The PDK used here is IHP SG13G2 with a modified .lib file: the timing, capacitance and power values were changed, while the .lef, .gds and wire RC files are unchanged. All results below are for the modified .lib, and differ from what the original PDK gives.

--- src/rtl/balance_mlp_classifier.sv ---
// Fixed-weight two-layer integer MLP for the Balance-scale task, two register stages.
// Optional ADC_LSB_DROP_EN clears bit 0 of every feature to model a 3-bit ADC.
module balance_mlp_classifier #(
   parameter int NUM_A    = 4,
   parameter int WIDTH_A  = 4,
   parameter int OUTWIDTH = 2
) (
   input  logic                       clk,
   input  logic                       rst,
   input  logic                       in_valid,
   input  logic [NUM_A*WIDTH_A-1:0]   inp,
   output logic [OUTWIDTH-1:0]        out,
   output logic                       out_valid
);

   localparam int D_W = WIDTH_A + 3;
   localparam int S_W = D_W + 2;
   localparam int H_W = D_W;

   function automatic logic [H_W-1:0] relu(input logic signed [S_W-1:0] s);
      relu = s[S_W-1] ? '0 : s[H_W-1:0];
   endfunction

   function automatic logic [OUTWIDTH-1:0] argmax3(input logic [H_W-1:0] c0,
                                                   input logic [H_W-1:0] c1,
                                                   input logic [H_W-1:0] c2);
      if (c0 >= c1 && c0 >= c2)
         argmax3 = OUTWIDTH'(0);
      else if (c1 >= c2)
         argmax3 = OUTWIDTH'(1);
      else
         argmax3 = OUTWIDTH'(2);
   endfunction

   logic [WIDTH_A-1:0]        x_p0 [NUM_A];
   logic signed [D_W-1:0]     d_p0;
   logic signed [S_W-1:0]     d_ext_p0;
   logic signed [S_W-1:0]     s0_p0, s1_p0;

   logic [H_W-1:0]            h0_p1_q, h0_p1_d;
   logic [H_W-1:0]            h1_p1_q, h1_p1_d;
   logic                      vld_p1_q, vld_p1_d;
   logic [OUTWIDTH-1:0]       cls_p2_q, cls_p2_d;
   logic                      vld_p2_q, vld_p2_d;

   // Stage 0: feature unpack and layer 1
   always_comb begin
      for (int k = 0; k < NUM_A; k++) begin
`ifdef ADC_LSB_DROP_EN
         x_p0[k] = {inp[k*WIDTH_A+1 +: WIDTH_A-1], 1'b0};
`else
         x_p0[k] = inp[k*WIDTH_A +: WIDTH_A];
`endif
      end
   end

   assign d_p0 = $signed({3'b000, x_p0[0]}) + $signed({3'b000, x_p0[1]})
               - $signed({3'b000, x_p0[2]}) - $signed({3'b000, x_p0[3]});
   assign d_ext_p0 = {{(S_W-D_W){d_p0[D_W-1]}}, d_p0};
   assign s0_p0 = (d_ext_p0 <<< 1) + d_ext_p0 - S_W'(1);
   assign s1_p0 = S_W'(0) - (d_ext_p0 <<< 1) - d_ext_p0 - S_W'(1);

   always_comb begin
      h0_p1_d  = h0_p1_q;
      h1_p1_d  = h1_p1_q;
      vld_p1_d = in_valid;
      if (in_valid) begin
         h0_p1_d = relu(s0_p0);
         h1_p1_d = relu(s1_p0);
      end
   end

   // Stage 1 -> 2: layer 2 with constant bias neuron, then argmax
   always_comb begin
      cls_p2_d = cls_p2_q;
      vld_p2_d = vld_p1_q;
      if (vld_p1_q)
         cls_p2_d = argmax3(h0_p1_q, H_W'(1), h1_p1_q);
   end

   always_ff @(posedge clk) begin
      h0_p1_q <= h0_p1_d;
      h1_p1_q <= h1_p1_d;
      if (rst) begin
         vld_p1_q <= 1'b0;
         vld_p2_q <= 1'b0;
         cls_p2_q <= '0;
      end else begin
         vld_p1_q <= vld_p1_d;
         vld_p2_q <= vld_p2_d;
         cls_p2_q <= cls_p2_d;
      end
   end

   assign out       = cls_p2_q;
   assign out_valid = vld_p2_q;

endmodule

--- config.mk ---
export PLATFORM = ihp-sg13g2
export DESIGN_NAME = balance_mlp_classifier
export DESIGN_NICKNAME = d
export VERILOG_FILES = /design/src/rtl/balance_mlp_classifier.sv
export SDC_FILE = /design/constraint.sdc
export NUM_CORES = 1
export LEC_CHECK = 0
export BUFFER_PORTS_ARGS = -buffer_cell sg13g2_buf_2
export CAP_MARGIN = 40
export CORE_MARGIN = 25
export CORE_UTILIZATION = 61
export CTS_CLUSTER_DIAMETER = 60
export DETAILED_ROUTE_END_ITERATION = 16
export GPL_TIMING_DRIVEN = 0
export LIB_FILES = /design/modified/sg13g2_stdcell_typ_1p20V_25C.lib
export PLACE_DENSITY = 0.86
export SYNTH_ARGS = -nofsm -noshare
export SYNTH_HDL_FRONTEND = slang
export SYNTH_SLANG_ARGS = --single-unit
--- constraint.sdc ---
create_clock -name clk -period 2.52 [get_ports clk]
set_input_delay 0.378 -clock clk [delete_from_list [all_inputs] [get_ports clk]]
set_output_delay 0.378 -clock clk [all_outputs]
set_load 0.005 [all_outputs]
--- ihp-sg13g2_excerpts/config.mk ---
# From ihp-sg13g2/config.mk (excerpt)
# A value set with ?= is a default, which the design's own settings replace.
export DONT_USE_CELLS += \
sg13g2_lgcp_1 \
sg13g2_sighold \
sg13g2_slgcp_1 \
sg13g2_dfrbp_2
export CORE_MARGIN ?= 17.5
export PLACE_DENSITY ?= 0.65
export MIN_ROUTING_LAYER    ?= Metal2
export MAX_ROUTING_LAYER    ?= Metal5
--- ihp-sg13g2_excerpts/tech.lef ---
# From ihp-sg13g2/lef/sg13g2_tech.lef (excerpt)
LAYER Metal1
  TYPE ROUTING ;
  DIRECTION HORIZONTAL ;
  PITCH 0.42 ;
  WIDTH 0.16 ;
END Metal1
LAYER Metal2
  TYPE ROUTING ;
  DIRECTION VERTICAL ;
  PITCH 0.48 ;
  WIDTH 0.20 ;
END Metal2
LAYER Metal3
  TYPE ROUTING ;
  DIRECTION HORIZONTAL ;
  PITCH 0.42 ;
  WIDTH 0.20 ;
END Metal3
LAYER Metal4
  TYPE ROUTING ;
  DIRECTION VERTICAL ;
  PITCH 0.48 ;
  WIDTH 0.20 ;
END Metal4
LAYER Metal5
  TYPE ROUTING ;
  DIRECTION HORIZONTAL ;
  PITCH 0.42 ;
  WIDTH 0.20 ;
END Metal5
# From ihp-sg13g2/lef/sg13g2_stdcell.lef (excerpt)
SITE CoreSite
  CLASS CORE ;
  SIZE 0.48 BY 3.78 ;
END CoreSite
--- ihp-sg13g2_excerpts/setRC.tcl ---
# From ihp-sg13g2/setRC.tcl (excerpt)
# Resistance in kohm and capacitance in pF, per um of wire. Final timing uses extracted values instead.
set_layer_rc -layer Metal2 -resistance 2.53519E-03 -capacitance 1.69121E-04
set_layer_rc -layer Metal3 -resistance 1.54329E-03 -capacitance 1.82832E-04
set_layer_rc -layer Metal4 -resistance 6.31424E-04 -capacitance 1.66454E-04
set_layer_rc -layer Metal5 -resistance 6.84051E-04 -capacitance 8.57431E-05
set_wire_rc -signal -resistance 2.07259E-03 -capacitance 1.73072E-04
set_wire_rc -clock -resistance 2.48603E-03 -capacitance 1.44812E-04
--- ihp-sg13g2_excerpts/modified/cells.lib ---
/* modified .lib: these are not the original PDK's values */
/* An excerpt, not the whole library; the values are the modified ones that the flow read. Cells:
   for some kinds of gate, the type with the most total area after synthesis of the first run. Some
   cells of the worst setup path after synthesis of the first run are included. Some of that path's
   arcs have their delay table, with only the index points near the path's slews and loads. Of an
   arc's conditions, only those that set its delay on the path are kept. Further tables are
   examples, with their first few index points only. Other cells, attributes and tables are omitted.
   */
/* /design/modified/sg13g2_stdcell_typ_1p20V_25C.lib (modified) */
library (sg13g2_stdcell_typ_1p20V_25C) {
  delay_model : table_lookup;
  capacitive_load_unit (1,pf);
  leakage_power_unit : "1pW";
  time_unit : "1ns";
  voltage_unit : "1V";
  nom_voltage : 1.2;
  power_lut_template (POWER_7x7ds1) {
    variable_1 : input_transition_time;
    variable_2 : total_output_net_capacitance;
  }
  lu_table_template (TIMING_DELAY_7x7ds1) {
    variable_1 : input_net_transition;
    variable_2 : total_output_net_capacitance;
  }
  power_lut_template (passive_POWER_7x1ds1) {
    variable_1 : input_transition_time;
  }
  cell (sg13g2_a21oi_1) {
    area : 9.072;
    cell_leakage_power : 81.2787;
    pin (Y) {
      direction : "output";
      function : "!((A1*A2)+B1)";
      timing () {
        related_pin : "A2";
        timing_sense : negative_unate;
        timing_type : combinational;
        cell_fall (TIMING_DELAY_7x7ds1) {
          index_1 ("0.0966, 0.174, 0.3294, 0.6408");
          index_2 ("0.001, 0.0234");
          values ( \
            "0.0543939, 0.131687", \
            "0.0685919, 0.155942", \
            "0.0883395, 0.195943", \
            "0.115194, 0.258617" \
          );
        }
      }
    }
    pin (A1) {
      direction : "input";
      capacitance : 0.00277281;
    }
    pin (A2) {
      direction : "input";
      capacitance : 0.00280553;
    }
    pin (B1) {
      direction : "input";
      capacitance : 0.00264803;
    }
  }
  cell (sg13g2_and3_1) {
    area : 12.7008;
    cell_leakage_power : 215.593;
    pin (X) {
      direction : "output";
      function : "(A*B*C)";
    }
    pin (A) {
      direction : "input";
      capacitance : 0.00322036;
    }
    pin (B) {
      direction : "input";
      capacitance : 0.0031933;
    }
    pin (C) {
      direction : "input";
      capacitance : 0.00320355;
    }
  }
  cell (sg13g2_and4_2) {
    area : 16.3296;
    pin (X) {
      direction : "output";
      function : "(A*B*C*D)";
      timing () {
        related_pin : "D";
        timing_sense : positive_unate;
        timing_type : combinational;
        cell_rise (TIMING_DELAY_7x7ds1) {
          index_1 ("0.0186, 0.0966");
          index_2 ("0.001, 0.0468");
          values ( \
            "0.146151, 0.232239", \
            "0.171042, 0.257454" \
          );
        }
      }
    }
    pin (A) {
      direction : "input";
      capacitance : 0.00301456;
    }
    pin (B) {
      direction : "input";
      capacitance : 0.00316558;
    }
    pin (C) {
      direction : "input";
      capacitance : 0.0031628;
    }
    pin (D) {
      direction : "input";
      capacitance : 0.00317132;
    }
  }
  cell (sg13g2_buf_1) {
    area : 7.2576;
    cell_leakage_power : 77.2219;
    pin (X) {
      direction : "output";
      function : "A";
    }
    pin (A) {
      direction : "input";
      capacitance : 0.00248973;
    }
  }
  cell (sg13g2_buf_8) {
    area : 23.5872;
    pin (X) {
      direction : "output";
      function : "A";
      timing () {
        related_pin : "A";
        timing_sense : positive_unate;
        timing_type : combinational;
        cell_rise (TIMING_DELAY_7x7ds1) {
          index_1 ("0.0186, 0.0966");
          index_2 ("0.001, 0.1872, 0.312");
          values ( \
            "0.0279352, 0.0643555, 0.086289", \
            "0.0468392, 0.0838475, 0.105706" \
          );
        }
      }
    }
    pin (A) {
      direction : "input";
      capacitance : 0.00942236;
    }
  }
  cell (sg13g2_dfrbpq_1) {
    area : 48.9888;
    cell_leakage_power : 495.201;
    pin (Q) {
      direction : "output";
      function : "IQ";
      timing () {
        related_pin : "CLK";
        timing_sense : non_unate;
        timing_type : rising_edge;
        cell_rise (TIMING_DELAY_7x7ds1) {
          index_1 ("0.0186, 0.0966, 0.174");
          index_2 ("0.001, 0.0234");
          values ( \
            "0.0984766, 0.13958", \
            "0.122146, 0.163612", \
            "0.138318, 0.179707" \
          );
        }
      }
    }
    pin (CLK) {
      direction : "input";
      capacitance : 0.00329592;
      internal_power () {
        rise_power (passive_POWER_7x1ds1) {
          index_1 ("0.0186, 0.0966, 0.174");
          values ( \
            "0.0123724, 0.0119398, 0.0119693" \
          );
        }
      }
    }
    pin (D) {
      direction : "input";
      capacitance : 0.00168935;
    }
    pin (RESET_B) {
      direction : "input";
      capacitance : 0.00605313;
    }
    ff (IQ,IQN) {
      clear : "RESET_B'";
      clocked_on : "CLK";
      next_state : "D";
    }
  }
  cell (sg13g2_inv_1) {
    area : 5.4432;
    cell_leakage_power : 48.5125;
    pin (Y) {
      direction : "output";
      function : "!(A)";
      timing () {
        related_pin : "A";
        timing_sense : negative_unate;
        timing_type : combinational;
        cell_rise (TIMING_DELAY_7x7ds1) {
          index_1 ("0.0186, 0.0966, 0.174");
          index_2 ("0.001, 0.0234, 0.039");
          values ( \
            "0.00987106, 0.0407505, 0.0615058", \
            "0.01912, 0.0611419, 0.0827242", \
            "0.0237405, 0.0772944, 0.101394" \
          );
        }
      }
    }
    pin (A) {
      direction : "input";
      capacitance : 0.00329757;
    }
  }
  cell (sg13g2_mux2_1) {
    area : 18.144;
    cell_leakage_power : 270.973;
    pin (X) {
      direction : "output";
      function : "(!S*A0)+(S*A1)";
      timing () {
        related_pin : "S";
        timing_sense : negative_unate;
        timing_type : combinational;
        when : "(A0 * !A1)";
        cell_fall (TIMING_DELAY_7x7ds1) {
          index_1 ("0.0186, 0.0966, 0.174");
          index_2 ("0.001, 0.0234");
          values ( \
            "0.101183, 0.149419", \
            "0.125554, 0.173738", \
            "0.141084, 0.189182" \
          );
        }
      }
    }
    pin (A0) {
      direction : "input";
      capacitance : 0.00300299;
    }
    pin (A1) {
      direction : "input";
      capacitance : 0.00311538;
    }
    pin (S) {
      direction : "input";
      capacitance : 0.00545433;
    }
  }
  cell (sg13g2_nand2_1) {
    area : 7.2576;
    cell_leakage_power : 69.8712;
    pin (Y) {
      direction : "output";
      function : "!(A*B)";
      timing () {
        related_pin : "A";
        timing_sense : negative_unate;
        timing_type : combinational;
        cell_rise (TIMING_DELAY_7x7ds1) {
          index_1 ("0.0186, 0.0966");
          index_2 ("0.001, 0.0234, 0.039");
          values ( \
            "0.0172657, 0.0660138, 0.098873", \
            "0.0332163, 0.0984299, 0.132461" \
          );
        }
      }
      internal_power () {
        related_pin : "B";
        rise_power (POWER_7x7ds1) {
          index_1 ("0.0186, 0.0966, 0.174");
          index_2 ("0.001, 0.0234");
          values ( \
            "0.00201406, 0.00216639", \
            "0.00185655, 0.00202584", \
            "0.00197667, 0.00196217" \
          );
        }
      }
    }
    pin (A) {
      direction : "input";
      capacitance : 0.00354969;
    }
    pin (B) {
      direction : "input";
      capacitance : 0.00366309;
    }
  }
  cell (sg13g2_nor2_1) {
    area : 7.2576;
    cell_leakage_power : 58.0465;
    pin (Y) {
      direction : "output";
      function : "!(A+B)";
    }
    pin (A) {
      direction : "input";
      capacitance : 0.00325353;
    }
    pin (B) {
      direction : "input";
      capacitance : 0.00312339;
    }
  }
  cell (sg13g2_nor4_2) {
    area : 21.7728;
    pin (Y) {
      direction : "output";
      function : "!(A+B+C+D)";
      timing () {
        related_pin : "C";
        timing_sense : negative_unate;
        timing_type : combinational;
        cell_rise (TIMING_DELAY_7x7ds1) {
          index_1 ("0.0186, 0.0966, 0.174");
          index_2 ("0.001, 0.0468");
          values ( \
            "0.0567236, 0.227234", \
            "0.0714023, 0.24343", \
            "0.0812696, 0.258489" \
          );
        }
      }
    }
    pin (A) {
      direction : "input";
      capacitance : 0.006162;
    }
    pin (B) {
      direction : "input";
      capacitance : 0.00611736;
    }
    pin (C) {
      direction : "input";
      capacitance : 0.0060691;
    }
    pin (D) {
      direction : "input";
      capacitance : 0.00592135;
    }
  }
  cell (sg13g2_o21ai_1) {
    area : 9.072;
    cell_leakage_power : 189.96;
    pin (Y) {
      direction : "output";
      function : "!((A1+A2)*B1)";
      timing () {
        related_pin : "A1";
        timing_sense : negative_unate;
        timing_type : combinational;
        cell_rise (TIMING_DELAY_7x7ds1) {
          index_1 ("0.0186, 0.0966");
          index_2 ("0.001, 0.0234");
          values ( \
            "0.0554784, 0.18561", \
            "0.0791391, 0.212507" \
          );
        }
      }
    }
    pin (A1) {
      direction : "input";
      capacitance : 0.00323669;
    }
    pin (A2) {
      direction : "input";
      capacitance : 0.00320698;
    }
    pin (B1) {
      direction : "input";
      capacitance : 0.00308124;
    }
  }
  cell (sg13g2_or2_1) {
    area : 9.072;
    cell_leakage_power : 93.0649;
    pin (X) {
      direction : "output";
      function : "(A+B)";
      timing () {
        related_pin : "A";
        timing_sense : positive_unate;
        timing_type : combinational;
        cell_rise (TIMING_DELAY_7x7ds1) {
          index_1 ("0.0186, 0.0966");
          index_2 ("0.001, 0.0234, 0.039");
          values ( \
            "0.0479117, 0.10399, 0.140908", \
            "0.0795008, 0.136024, 0.172987" \
          );
        }
      }
    }
    pin (A) {
      direction : "input";
      capacitance : 0.00286375;
    }
    pin (B) {
      direction : "input";
      capacitance : 0.00266466;
    }
  }
  cell (sg13g2_tiehi) {
    area : 7.2576;
    cell_leakage_power : 41.8076;
    pin (L_HI) {
      direction : "output";
      function : "1";
    }
  }
  cell (sg13g2_xnor2_1) {
    area : 14.5152;
    cell_leakage_power : 208.401;
    pin (Y) {
      direction : "output";
      function : "!(A^B)";
      timing () {
        related_pin : "B";
        timing_sense : non_unate;
        timing_type : combinational;
        cell_rise (TIMING_DELAY_7x7ds1) {
          index_1 ("0.0186, 0.0966, 0.174");
          index_2 ("0.001, 0.0234, 0.039, 0.0648");
          values ( \
            "0.030641, 0.117137, 0.175651, 0.272257", \
            "0.0490354, 0.140545, 0.199248, 0.295931", \
            "0.0605716, 0.162823, 0.222156, 0.318848" \
          );
        }
      }
      internal_power () {
        related_pin : "B";
        rise_power (POWER_7x7ds1) {
          index_1 ("0.0186, 0.0966");
          index_2 ("0.001, 0.0234");
          values ( \
            "0.00707965, 0.00705022", \
            "0.00677955, 0.00691986" \
          );
        }
      }
    }
    pin (A) {
      direction : "input";
      capacitance : 0.00652128;
    }
    pin (B) {
      direction : "input";
      capacitance : 0.00590244;
    }
  }
}
(results with the modified .lib)
Yosys cells after proc, flatten, opt, wreduce, memory -nomap -nowiden
Cells that the tools add are included.
{"block": "classes", "multipliers": 0, "n_bitwise": 0, "n_mux": 2, "div": 0, "addsub": 8, "magnitude_cmp": 3, "n_shift": 0, "n_reduce_logical": 1, "eq_ne": 0}
{"op": "subtractor 9 x 2 -> 9 bit, second input constant", "n": 2}
{"op": "adder 8 x 7 -> 9 bit", "n": 1}
{"op": "subtractor 1 x 8 -> 9 bit, first input constant", "n": 1}
{"op": "subtractor 9 x 7 -> 9 bit", "n": 1}
{"op": ">= comparator 1 x 7 -> 1 bit, first input constant", "n": 1}
{"op": ">= comparator 7 x 1 -> 1 bit, second input constant", "n": 1}
{"op": ">= comparator 7 bit", "n": 1}
{"op": "subtractor 6 x 5 -> 7 bit", "n": 1}
{"op": "subtractor 5 x 4 -> 6 bit", "n": 1}
{"op": "adder 4 x 4 -> 5 bit", "n": 1}
{"op": "2-to-1 mux 2 bit", "n": 2}
{"op": "logical AND 1 bit", "n": 1}
{"block": "word_totals", "elab_cells": 19, "rom_bits": 0, "latchBits": 0, "ff_bits": 18, "ram_bits": 0, "mem_count": 0}

Longest topological paths before layout
Gate-level depths: netlist of the first run.
{"block": "logic_depth", "depth_word": 6, "ltp_mapped": 15}

Worst setup path before layout of the first run
OpenSTA, ideal clock, no wires.
{"block": "synth_path", "path_kind": "input port to flip-flop", "start": "in inp[1]", "end": "reg h0_p1_q[5]", "path_slack_ns": 0.657, "stages": 13, "arrival_ns": 1.780, "n_path_buf": 1, "setup_ns": 0.083, "required_ns": 2.437, "cell_sequence": "xnor2_1 xnor2_1 mux2_1 a221oi_1 a21oi_1 nor4_2 and4_2 or2_1 buf_8 mux2_1 and3_1 or4_1 a221oi_1"}
{"block": "synth_via", "elab_chain_len": 5}
{"element": "start, declared", "line_no": "11", "source": "input logic [NUM_A*WIDTH_A-1:0] inp,"}
{"element": "adder 4 x 4 -> 5 bit", "line_no": "57", "source": "assign d_p0 = $signed({3'b000, x_p0[0]}) + $signed({3'b000, x_p0[1]})"}
{"element": "subtractor 5 x 4 -> 6 bit", "line_no": "58", "source": "- $signed({3'b000, x_p0[2]}) - $signed({3'b000, x_p0[3]});"}
{"element": "subtractor 6 x 5 -> 7 bit", "line_no": "58"}
{"element": "adder 8 x 7 -> 9 bit", "line_no": "60", "source": "assign s0_p0 = (d_ext_p0 <<< 1) + d_ext_p0 - S_W'(1);"}
{"element": "subtractor 9 x 2 -> 9 bit", "line_no": "60"}
{"element": "end signal, assigned", "line_no": "82", "source": "h0_p1_q <= h0_p1_d;"}
{"element": "end, declared", "line_no": "40", "source": "logic [H_W-1:0] h0_p1_q, h0_p1_d;"}
Every way passes these cells.
A chain may end at the register's enable or synchronous reset.

Worst setup path after layout of the first run
Ends and elaborated chain as after synthesis.

Use of the excerpt's cells after synthesis of the first run
{"cell_type": "dfrbpq_1", "n": 18, "area_um2": 881.8}
{"cell_type": "nand2_1", "n": 39, "area_um2": 283.0}
{"cell_type": "xnor2_1", "n": 18, "area_um2": 261.3}
{"cell_type": "o21ai_1", "n": 27, "area_um2": 244.9}
{"cell_type": "a21oi_1", "n": 25, "area_um2": 226.8}
{"cell_type": "mux2_1", "n": 12, "area_um2": 217.7}
{"cell_type": "nor2_1", "n": 22, "area_um2": 159.7}
{"cell_type": "inv_1", "n": 18, "area_um2": 98.0}
{"cell_type": "and3_1", "n": 7, "area_um2": 88.9}
{"cell_type": "buf_1", "n": 9, "area_um2": 65.3}
{"cell_type": "or2_1", "n": 7, "area_um2": 63.5}
{"cell_type": "buf_8", "n": 1, "area_um2": 23.6}
{"cell_type": "nor4_2", "n": 1, "area_um2": 21.8}
{"cell_type": "and4_2", "n": 1, "area_um2": 16.3}
{"cell_type": "tiehi", "n": 1, "area_um2": 7.3}
{"cell_type": "types not in the excerpt (18)", "n": 80, "area_um2": 890.7}
{"cell_type": "all cells", "n": 286, "area_um2": 3550.6}

Worst setup path after synthesis of the first run, arc by arc
OpenSTA, ideal clock, no wires.
{"block": "synth_launch", "path_kind": "input port to flip-flop", "input_arrival_ns": 0.3780}
{"cell_type": "xnor2_1", "pins": "A->Y", "edges": "fall->rise", "input_slew_ns": 0.0000, "load_cap_pF": 0.0118, "cell_delay_ns": 0.0723}
{"cell_type": "xnor2_1", "pins": "B->Y", "edges": "rise->rise", "input_slew_ns": 0.0816, "load_cap_pF": 0.0234, "cell_delay_ns": 0.1362}
{"cell_type": "mux2_1", "pins": "S->X", "edges": "rise->fall", "input_slew_ns": 0.1440, "load_cap_pF": 0.0027, "cell_delay_ns": 0.1387}
{"cell_type": "a221oi_1", "pins": "B1->Y", "edges": "fall->rise", "input_slew_ns": 0.0250, "load_cap_pF": 0.0159, "cell_delay_ns": 0.1737}
{"cell_type": "a21oi_1", "pins": "A2->Y", "edges": "rise->fall", "input_slew_ns": 0.1987, "load_cap_pF": 0.0060, "cell_delay_ns": 0.0921}
{"cell_type": "nor4_2", "pins": "C->Y", "edges": "fall->rise", "input_slew_ns": 0.0568, "load_cap_pF": 0.0094, "cell_delay_ns": 0.0952}
{"cell_type": "and4_2", "pins": "D->X", "edges": "rise->rise", "input_slew_ns": 0.0883, "load_cap_pF": 0.0092, "cell_delay_ns": 0.1838}
{"cell_type": "or2_1", "pins": "A->X", "edges": "rise->rise", "input_slew_ns": 0.0497, "load_cap_pF": 0.0096, "cell_delay_ns": 0.0820}
{"cell_type": "buf_8", "pins": "A->X", "edges": "rise->rise", "input_slew_ns": 0.0430, "load_cap_pF": 0.0388, "cell_delay_ns": 0.0413}
{"cell_type": "mux2_1", "pins": "S->X", "edges": "rise->fall", "input_slew_ns": 0.0168, "load_cap_pF": 0.0059, "cell_delay_ns": 0.1112}
{"cell_type": "and3_1", "pins": "C->X", "edges": "fall->fall", "input_slew_ns": 0.0322, "load_cap_pF": 0.0026, "cell_delay_ns": 0.0697}
{"cell_type": "or4_1", "pins": "D->X", "edges": "fall->fall", "input_slew_ns": 0.0189, "load_cap_pF": 0.0027, "cell_delay_ns": 0.1253}
{"cell_type": "a221oi_1", "pins": "B1->Y", "edges": "fall->rise", "input_slew_ns": 0.0350, "load_cap_pF": 0.0017, "cell_delay_ns": 0.0804}
{"block": "synth_capture", "arrival_ns": 1.7799, "required_ns": 2.4372, "path_slack_ns": 0.6573}

(results with the modified .lib)
==> results by group, run 1 <==
Status
  • Status: complete, no violations

Floorplan
  • Num tapcells: 0
  • Area enclosed by the die boundary: 0.01595 mm²
  • Overall die width: 126.3 µm
  • Initial core utilization: 0.6519
  • Placeable core region: 0.005447 mm²
  • Die Span Y: 126.3 µm
  • # rows: 19
  • Ports: 22

STA
  • Final-report hold violation count: 0
  • Total setup violations reported at the end of the flow: 0
  • Ratio of final minimum period to clock period: 0.8482
  • Slew @ Worst Pin: 0.2774 ns
  • Highest Clock Rate: ~0.47 GHz
  • Number of max-fanout violations in the final report: 0
  • Max transition margin: 0.8894
  • Setup repair after global routing missed its margin: false
  • Largest clock skew in the final design: 0.002953 ns
  • Time the final worst path needs with I/O delays and setup: approximately 2.1 ns
  • Final Max Slew Viols: 0
  • Setup TNS after final layout: 0 ns

Cells and area
  • Area taken by flip-flops and latches: 881.8 µm²
  • Area grow syn2layout: 12.77%
  • Fillers: 281
  • Area taken by multi-input logic gates: roughly 0.0025 mm²
  • Fraction of final layout cells with drive strength greater than 1: 0.09735
  • Number of nets at the end of the flow: 358
  • Post-layout utilization of the core: 0.7352
  • Number of antenna diodes: 0

Job
  • Number of max-capacitance violations reported: 0

Yosys
  • Proportion of synthesized chip area in sequential cells: 0.2483
  • FF+latch count, synth: 18
  • Count leader, synth: sg13g2_nand2_1
  • Simple-gate portion of the synthesized area: 0.3316
  • Per-instance average area after synthesis: 12.42 µm²
  • Synth Cell Area: about 0.0036 mm²
  • Top flip-flop cell by instance count after synthesis: sg13g2_dfrbpq_1
  • Unique masters post-synth: 33
  • Xor/xnor share of the synthesized area: 0.07767
  • Yosys Warn Count: 1
  • Post-synthesis compound-gate area fraction: 0.2238
  • Commonest cells post-synth: sg13g2_nand2_1 (39), sg13g2_o21ai_1 (27), sg13g2_a21oi_1 (25), sg13g2_nor2_1 (22)
  • Multiplexer fraction of the synthesized cell area: 0.06132
  • Proportion of netlist area held by the largest area contributor: 0.2483
  • Main combinational cell family by area after synthesis: simple AND/OR/NAND/NOR gates
  • Cell count after synthesis: about 290
  • Most area-hungry cell type in the Yosys netlist: sg13g2_dfrbpq_1
  • Biggest area contributors in the synthesized netlist: sg13g2_dfrbpq_1 (25%), sg13g2_nand2_1 (8.0%), sg13g2_xnor2_1 (7.4%), sg13g2_o21ai_1 (6.9%), sg13g2_a21oi_1 (6.4%)

Detailed routing
  • Antenna-violating nets left: 0
  • Post-detailed-route DRC marker count: 0
  • Count of vias placed by the detailed router: 1994
  • Total length of routed wires: 6483 µm
  • Via/cell ratio: 5.882
  • Mean routed wirelength per cell: between 15 and 20 µm
  • DRT Pass-1 Iters: 4
  • Number of design-rule violations left by the first detailed-router iteration: 99

Place
  • Half-perimeter wire length of the detailed placement result: roughly 5400 µm
  • PortBufs: 20
  • GP Congestion: between 0.4 and 0.5

Clocking
  • CTS HTree Levels: 2
  • Clock-pin slew on the worst setup and hold paths: 0.02 ns
  • Maximum root-to-sink buffer count: 2
  • Number of clock buffers inserted by TritonCTS: 5
  • Postcts setup bufs: 0
  • CTS hold repair buffers: 0
  • Source-to-sink clock delay at the later pin of the worst-skew pair: 0.09 ns
  • Post-CTS resize count: 0
  • TritonCTS clock tree: built
  • Clock root buffer: sg13g2_buf_4
  • Total number of clock tree sinks: 18

Setup path
  • Element type at the critical path start: input port
  • Crit path largest cell delay: between 0.2 and 0.25 ns
  • Depth of the most critical reg-to-reg path: 12
  • Chain of cells forming the critical path: buf_2, xnor2_1, xnor2_1, mux2_1, a221oi_1, a21oi_1, nor4_2, and4_2, or2_1, buf_8, buf_1, mux2_1, and3_1, or4_1, a221oi_1
  • Worst reg-to-reg setup slack: roughly 1.5 ns
  • CP bufs+invs: 3
  • Cell family contributing the most delay on the critical path: simple AND/OR/NAND/NOR gates
  • Reg-to-reg startpoint: h0_p1_q[1]
  • Critical path capture point type: flop
  • CP Class: input port to flop
  • Required time of the critical path: 2.52 ns
  • Worst-path fanout max: 8
  • Worst reg2reg path endpoint: out[0]
  • Arrival time of data at the critical path endpoint: 2.14 ns
  • Slowest cell on the critical path: sg13g2_a221oi_1

Global routing
  • First-pass GRT wire length: approximately 11000 µm
  • All-layer global routing usage: 0.05923
  • Initial antenna violation count: 0
  • Residual overflow from global routing: 0
  • Pin count of the biggest net entering global routing: 9
  • Vias in the first global route: 2050

Hold path
  • Hold endpoint: out_valid
  • WHS Path Cells: 2
  • Path category of the worst min-delay check: flop to flop
  • Launch instance of the worst min-delay path: vld_p1_q

Power and ir drop
  • Power density relative to cell area: roughly 340 mW/mm²
  • IR drop worst, VDD: 2.448 mV
  • Final Total Pwr: 1.371 mW
  • Leakage power: 85.71 nW
==> metal layers <==
layer | routed length [µm] | track usage | up-vias
Metal3 | 2859 | 0.09119 | 37
Metal4 | 141 | 0 | 0
Metal1 | - | - | 1100
Metal2 | 3482 | 0.1529 | 857
Metal5 | 0 | 0 | -
==> placed cells by master, fill, tap and decap left out, types with 12 or more instances in the layout <==
cell type,Yosys,final
sg13g2_tiehi,1,18
sg13g2_buf_1,9,18
sg13g2_a221oi_1,12,12
sg13g2_a21oi_1,25,25
sg13g2_mux2_1,12,12
sg13g2_nand2b_1,13,13
sg13g2_inv_1,18,20
sg13g2_buf_2,1,21
sg13g2_dfrbpq_1,18,18
sg13g2_nor2_1,22,22
sg13g2_xnor2_1,18,18
sg13g2_o21ai_1,27,27
sg13g2_nand2_1,39,39
==> state kept, by name (all words and copies together) (netlist names) <==
name	flops
h1_p1_q	7
h0_p1_q	7
vld_p1_q	1
out_valid	1
out	2
==> stage by stage <==
step | instance area [µm²] | instances | setup slack [ns] | hold WS [ns]
after detailed placement | 3921 | 332 | 0.3082 | 0.1745
after global routing | 4004 | 339 | 0.2168 | 0.1934
final | 4004 | 339 | 0.3825 | 0.1754
after CTS | 4004 | 339 | 0.3970 | 0.1789
after floorplan | 3674 | 303 | 0.6573 | 0.1595
after global placement | 3856 | 323 | 0.4304 | 0.1735
==> report_power, final <==
part           total [mW]  switching (mW)  internal [mW]
sequential          0.614          0.0471          0.567
clock               0.138          0.0694         0.0684
combinational       0.619           0.354          0.265
total                1.37           0.470          0.901
==> worst reg2reg max path, stage delays in order, from the launching register on <==
cell and delay [ns]:
sg13g2_dfrbpq_1 0.12, sg13g2_nor2_1 0.06, sg13g2_a21oi_1 0.05, sg13g2_a21oi_1 0.06, sg13g2_o21ai_1 0.06, sg13g2_a21oi_1 0.07, sg13g2_o21ai_1 0.06, sg13g2_a221oi_1 0.11
sg13g2_a21oi_1 0.05, sg13g2_a21o_1 0.08, sg13g2_a221oi_1 0.12, sg13g2_nand2b_1 0.06, sg13g2_a21oi_1 0.05
==> worst max path at each step <==
stage | slack [ns] | end | cells after the start | startpoint
finish | 0.38 | h0_p1_q[5] | 15 | inp[1]
global route | 0.22 | h0_p1_q[5] | 15 | inp[1]
CTS | 0.40 | h0_p1_q[5] | 15 | inp[1]
detailed placement | 0.31 | h0_p1_q[5] | 15 | inp[1]
global placement | 0.43 | h0_p1_q[5] | 13 | inp[1]
floorplan | 0.66 | h0_p1_q[5] | 13 | inp[1]
==> layout make-up <==
class                      instances  share of cell area
buffer                            11             0.02447
tie                               18             0.03262
timing repair buffer              29             0.06162
multi-input combinational        238              0.6158
clock inverter                     2            0.002719
clock buffer                       5             0.01812
inverter                          18             0.02447
sequential                        18              0.2202
==> cell families after synthesis <==
family	after synthesis
compound gates	76
xor+xnor	19
buf+inv	29
flops	18
mux	12
other cells	1
simple gates	131
Power figures use the tool's default switching activity.
==> inputs of run 2 (changes only) <==
- clock period: 2.52 -> 2.1 ns (I/O delays scaled with it)
(results with the modified .lib)
==> results by group, run 2 (synthesis results as in run 1) <==
Place
  • GP Congestion: 0.4872
  • Half-perimeter wire length of the detailed placement result: 5368 µm
  • PortBufs: 20
  • Pre-CTS setup slack: -0.04885 ns
  • Instance area at placement: 0.003921 mm²

Floorplan
  • Num tapcells: 0
  • Area enclosed by the die boundary: between 0.015 and 0.02 mm²
  • Placeable core region: 0.005447 mm²
  • # rows: 19
  • Ports: 22
  • Die Span Y: 126.3 µm
  • Initial core utilization: 0.6519
  • Overall die width: 126.3 µm

Status
  • Status: complete, no violations

Detailed routing
  • Total length of routed wires: ~6600 µm
  • Count of vias placed by the detailed router: 2005
  • Number of design-rule violations left by the first detailed-router iteration: 76
  • Antenna-violating nets left: 0
  • Mean routed wirelength per cell: 19.27 µm
  • Via/cell ratio: roughly 5.9
  • DRT Pass-1 Iters: 4
  • Post-detailed-route DRC marker count: 0

Clocking
  • CTS HTree Levels: 2
  • Clock root buffer: sg13g2_buf_4
  • Number of clock buffers inserted by TritonCTS: 5
  • Source-to-sink clock delay at the later pin of the worst-skew pair: 0.09 ns
  • Clock-pin slew on the worst setup and hold paths: 0.02 ns
  • TritonCTS clock tree: built
  • Total number of clock tree sinks: 18
  • Maximum root-to-sink buffer count: 2
  • Post-CTS resize count: 0

Setup path
  • Arrival time of data at the critical path endpoint: 1.97 ns
  • Element type at the critical path start: input port
  • Critical path capture point type: flop
  • Worst-path fanout max: 8
  • Required time of the critical path: 2.10 ns
  • CP Class: input port to flop
  • Reg-to-reg startpoint: h0_p1_q[1]
  • Timing startpoint of the critical path: inp[1]

Global routing
  • All-layer global routing usage: 0.05923
  • Residual overflow from global routing: 0
  • First-pass GRT wire length: 11430 µm
  • Pin count of the biggest net entering global routing: 9
  • Vias in the first global route: 2050
  • Initial antenna violation count: 0

STA
  • Setup repair after global routing missed its margin: false
  • Total setup violations reported at the end of the flow: 0
  • Setup TNS after final layout: 0 ns
  • Number of max-fanout violations in the final report: 0
  • Time the final worst path needs with I/O delays and setup: 1.962 ns
  • Slew @ Worst Pin: 0.2667 ns
  • Ratio of final minimum period to clock period: 0.9343
  • Final Max Slew Viols: 0
  • Largest clock skew in the final design: 0.002953 ns
  • WHS: 0.1754 ns
  • Highest Clock Rate: 0.5097 GHz
  • Final-report hold violation count: 0
  • Max transition margin: 0.8936
  • Final worst-path setup slack: 0.1381 ns

Hold path
  • Launch instance of the worst min-delay path: vld_p1_q
  • Path category of the worst min-delay check: flop to flop

Power and ir drop
  • Power density relative to cell area: between 400 and 500 mW/mm²
  • Leakage power: around 85 nW
  • IR drop worst, VDD: around 3.0 mV

Cells and area
  • Fraction of final layout cells with drive strength greater than 1: 0.1023
  • Leading cell type in the layout, fill and taps excluded: sg13g2_nand2_1
  • Most frequent cells in the layout: sg13g2_nand2_1 (39), sg13g2_o21ai_1 (27), sg13g2_a21oi_1 (25)
  • Number of nets at the end of the flow: 361
  • Number of antenna diodes: 0
  • Fillers: 282
  • Area grow syn2layout: 13.49%
  • Post-Layout Inst Area: ~0.0040 mm²
  • Post-layout utilization of the core: 0.7398

Job
  • Number of max-capacitance violations reported: 0
[run 2: cell types whose count changed in the layout (fill, tap and decap cells not counted)]
cell,delta
sg13g2_buf_2,+2
sg13g2_buf_1,+1
[run 2: power by group]
group | switching (mW) | internal [mW]
registers | 0.0566 | 0.680
logic | 0.428 | 0.321
clock network | 0.0833 | 0.0821
[run 2: worst max-delay path: stages]
cell and delay [ns]:
sg13g2_buf_2 0.04, sg13g2_xnor2_1 0.09, sg13g2_xnor2_1 0.20, sg13g2_mux2_1 0.16, sg13g2_a221oi_1 0.10, sg13g2_buf_2 0.06
sg13g2_a21oi_1 0.06, sg13g2_nor4_2 0.11, sg13g2_and4_2 0.19, sg13g2_or2_1 0.09, sg13g2_buf_8 0.04, sg13g2_buf_1 0.08
sg13g2_mux2_1 0.14, sg13g2_and3_1 0.07, sg13g2_or4_1 0.14, sg13g2_a221oi_1 0.09
[run 2: final timing paths]
path / end / slack, ns / depth (start not counted)
hold / removal: out_valid / 0.18 / 2
setup / recovery: h0_p1_q[5] / 0.14 / 16
hold reg to reg: out_valid / 0.18 / 2
setup reg to reg: out[0] / 1.07 / 12
[run 2: metrics by stage]
step | power [mW] | std cells
finish | 1.651 | 342
floorplan | 1.302 | 303
global placement | 1.434 | 323
detailed placement | 1.471 | 332
CTS | 1.639 | 339
global route | 1.765 | 342
[run 2: cell type report]
| type | instances | area, µm² | area share |
|---|---|---|---|
| tie | 18 | 130.6 | 0.03242 |
| sequential | 18 | 881.8 | 0.2188 |
| clock inverter | 2 | 10.89 | 0.002701 |
| timing repair buffer | 32 | 272.2 | 0.06754 |
| clock buffer | 5 | 72.58 | 0.01801 |
| inverter | 18 | 97.98 | 0.02431 |
| multi-input combinational | 238 | 2466 | 0.6119 |
| buffer | 11 | 97.98 | 0.02431 |
[run 2: metal layers]
metal / wire (µm) / GRT usage
Metal4: 139 / 0
Metal2: 3587 / 0.1529
Metal3: 2863 / 0.09119
Metal5: 0 / 0
[run 2: timing repair]
item | CTS | global route
setup buffers | 0 | 3
hold buffers | 0 | 0
endpoints found under the setup margin | 0 | 7
==> inputs of run 3 (changes only) <==
- PLACE_DENSITY: 0.86 -> 0.93
(results with the modified .lib)
==> results by group, run 3 (synthesis results as in run 1) <==
STA
  • Final Max Slew Viols: 0
  • Largest clock skew in the final design: 0.001540 ns
  • Total setup violations reported at the end of the flow: 0
  • Highest Clock Rate: 0.5021 GHz
  • Max transition margin: 0.8944
  • Final-report hold violation count: 0
  • Number of max-fanout violations in the final report: 0
  • Time the final worst path needs with I/O delays and setup: 1.992 ns
  • Slew @ Worst Pin: 0.2648 ns
  • Setup repair after global routing missed its margin: false
  • Ratio of final minimum period to clock period: 0.9485

Floorplan
  • Initial core utilization: 0.6519
  • Placeable core region: between 0.005 and 0.006 mm²
  • Num tapcells: 0
  • # rows: 19
  • Area enclosed by the die boundary: roughly 0.016 mm²
  • Die Span Y: approximately 130 µm
  • Ports: 22
  • Overall die width: 126.3 µm

Clocking
  • Total number of clock tree sinks: 18
  • Clock root buffer: sg13g2_buf_4
  • Number of clock buffers inserted by TritonCTS: 5
  • TritonCTS clock tree: built
  • Maximum root-to-sink buffer count: 2
  • CTS hold repair buffers: 0
  • Postcts setup bufs: 0
  • CTS HTree Levels: 2
  • Post-CTS resize count: 0
  • Clock-pin slew on the worst setup and hold paths: 0.02 ns
  • Source-to-sink clock delay at the later pin of the worst-skew pair: ~0.090 ns

Status
  • Status: complete, no violations

Power and ir drop
  • Final Total Pwr: 1.663 mW
  • IR drop worst, VDD: 2.142 mV
  • Power density relative to cell area: 412.8 mW/mm²
  • Leakage power: between 80 and 90 nW

Setup path
  • Worst reg2reg path endpoint: out[0]
  • Depth of the most critical reg-to-reg path: 12
  • Required time of the critical path: 2.10 ns
  • CP Class: input port to flop
  • Worst-path fanout max: 8
  • Arrival time of data at the critical path endpoint: 1.99 ns
  • Element type at the critical path start: input port
  • Critical path capture point type: flop
  • Worst reg-to-reg setup slack: 1.01 ns
  • Reg-to-reg startpoint: h0_p1_q[1]

Cells and area
  • Leading cell type in the layout, fill and taps excluded: sg13g2_nand2_1
  • Most frequent cells in the layout: sg13g2_nand2_1 (39), sg13g2_o21ai_1 (27), sg13g2_a21oi_1 (25)
  • Fillers: 269
  • Number of antenna diodes: 0
  • Fraction of final layout cells with drive strength greater than 1: 0.09942
  • Area grow syn2layout: 13.44%
  • Post-Layout Inst Area: 0.004028 mm²
  • Number of nets at the end of the flow: 361

Hold path
  • Launch instance of the worst min-delay path: vld_p1_q
  • WHS Path Cells: 2
  • Path category of the worst min-delay check: flop to flop
  • Hold endpoint: out_valid

Detailed routing
  • Post-detailed-route DRC marker count: 0
  • Total length of routed wires: 6970 µm
  • Mean routed wirelength per cell: 20.38 µm
  • Via/cell ratio: 6.175
  • Antenna-violating nets left: 0
  • Count of vias placed by the detailed router: 2112
  • Metal3 WL: 2795 µm
  • Number of design-rule violations left by the first detailed-router iteration: 112
  • DRT Metal2 WL: 3810 µm
  • DRT Pass-1 Iters: 5
  • Metal4 routed wirelength: around 360 µm

Place
  • GP Congestion: about 0.48
  • Instance area at placement: around 0.0039 mm²
  • PortBufs: 20
  • Half-perimeter wire length of the detailed placement result: 5725 µm

Global routing
  • All-layer global routing usage: 0.06261
  • Pin count of the biggest net entering global routing: 9
  • Initial antenna violation count: 0
  • Residual overflow from global routing: 0
  • Vias in the first global route: between 2000 and 2500
  • First-pass GRT wire length: 11860 µm

Job
  • Number of max-capacitance violations reported: 0
==> run 3: cell types whose count changed in the layout (fill, tap and decap cells not counted) <==
cell          before  now
sg13g2_buf_2      23   22
sg13g2_buf_1      19   20
==> run 3: how the worst max path moves through the flow <==
stage | startpoint | to | slack [ns] | cells past startpoint
after floorplan | inp[1] | h0_p1_q[5] | 0.30 | 13
after global placement | inp[1] | h0_p1_q[5] | 0.11 | 14
after detailed placement | inp[1] | h0_p1_q[5] | -0.04 | 15
after CTS | inp[1] | h0_p1_q[5] | 0.05 | 15
after global routing | inp[1] | h0_p1_q[5] | 0.009 | 15
final | inp[1] | h0_p1_q[5] | 0.11 | 16
==> run 3: metrics by stage <==
stage | worst slack [ns] | cells | utilization | hold slack (ns) | setup TNS [ns]
final | 0.1082 | 342 | 0.7395 | 0.1730 | 0
after global routing | 0.009224 | 342 | 0.7395 | 0.1886 | 0
after CTS | 0.04776 | 339 | 0.7352 | 0.1730 | 0
after detailed placement | -0.04424 | 332 | 0.7199 | 0.1673 | -0.04424
after global placement | 0.1051 | 323 | 0.7079 | 0.1697 | 0
after floorplan | 0.3003 | 303 | - | 0.1595 | 0
==> run 3: cell type report <==
cell class / instances / area [µm²] / share of cell area
multi-input combinational: 238 / 2466 / 0.6122
sequential: 18 / 881.8 / 0.2189
timing repair buffer: 32 / 270.3 / 0.06712
tie: 18 / 130.6 / 0.03243
buffer: 11 / 97.98 / 0.02432
inverter: 18 / 97.98 / 0.02432
clock buffer: 5 / 72.58 / 0.01802
clock inverter: 2 / 10.89 / 0.002703
==> run 3: critical path, cell delays in order <==
cell and delay [ns]:
sg13g2_buf_2 0.04, sg13g2_xnor2_1 0.09, sg13g2_xnor2_1 0.17, sg13g2_mux2_1 0.15, sg13g2_a221oi_1 0.16, sg13g2_buf_1 0.08, sg13g2_and4_1 0.15, sg13g2_a21oi_2 0.06
sg13g2_and4_2 0.10, sg13g2_or2_1 0.10, sg13g2_buf_8 0.04, sg13g2_buf_1 0.07, sg13g2_nor3_1 0.07, sg13g2_a21oi_1 0.05, sg13g2_o21ai_1 0.22, sg13g2_a221oi_1 0.11
==> run 3: layer usage <==
metal | track usage | vias up | share of wire
Metal5 | 0 | - | 0
Metal4 | 0.0002929 | 0 | 0.052
Metal3 | 0.08715 | 81 | 0.40
Metal2 | 0.1734 | 924 | 0.55
Metal1 | - | 1107 | -
==> run 3: power breakdown <==
part           internal [mW]  switching [mW]  total (mW)
combinational          0.321           0.437       0.758
sequential             0.680          0.0584       0.739
clock                 0.0821          0.0839       0.166
total                   1.08           0.580        1.66
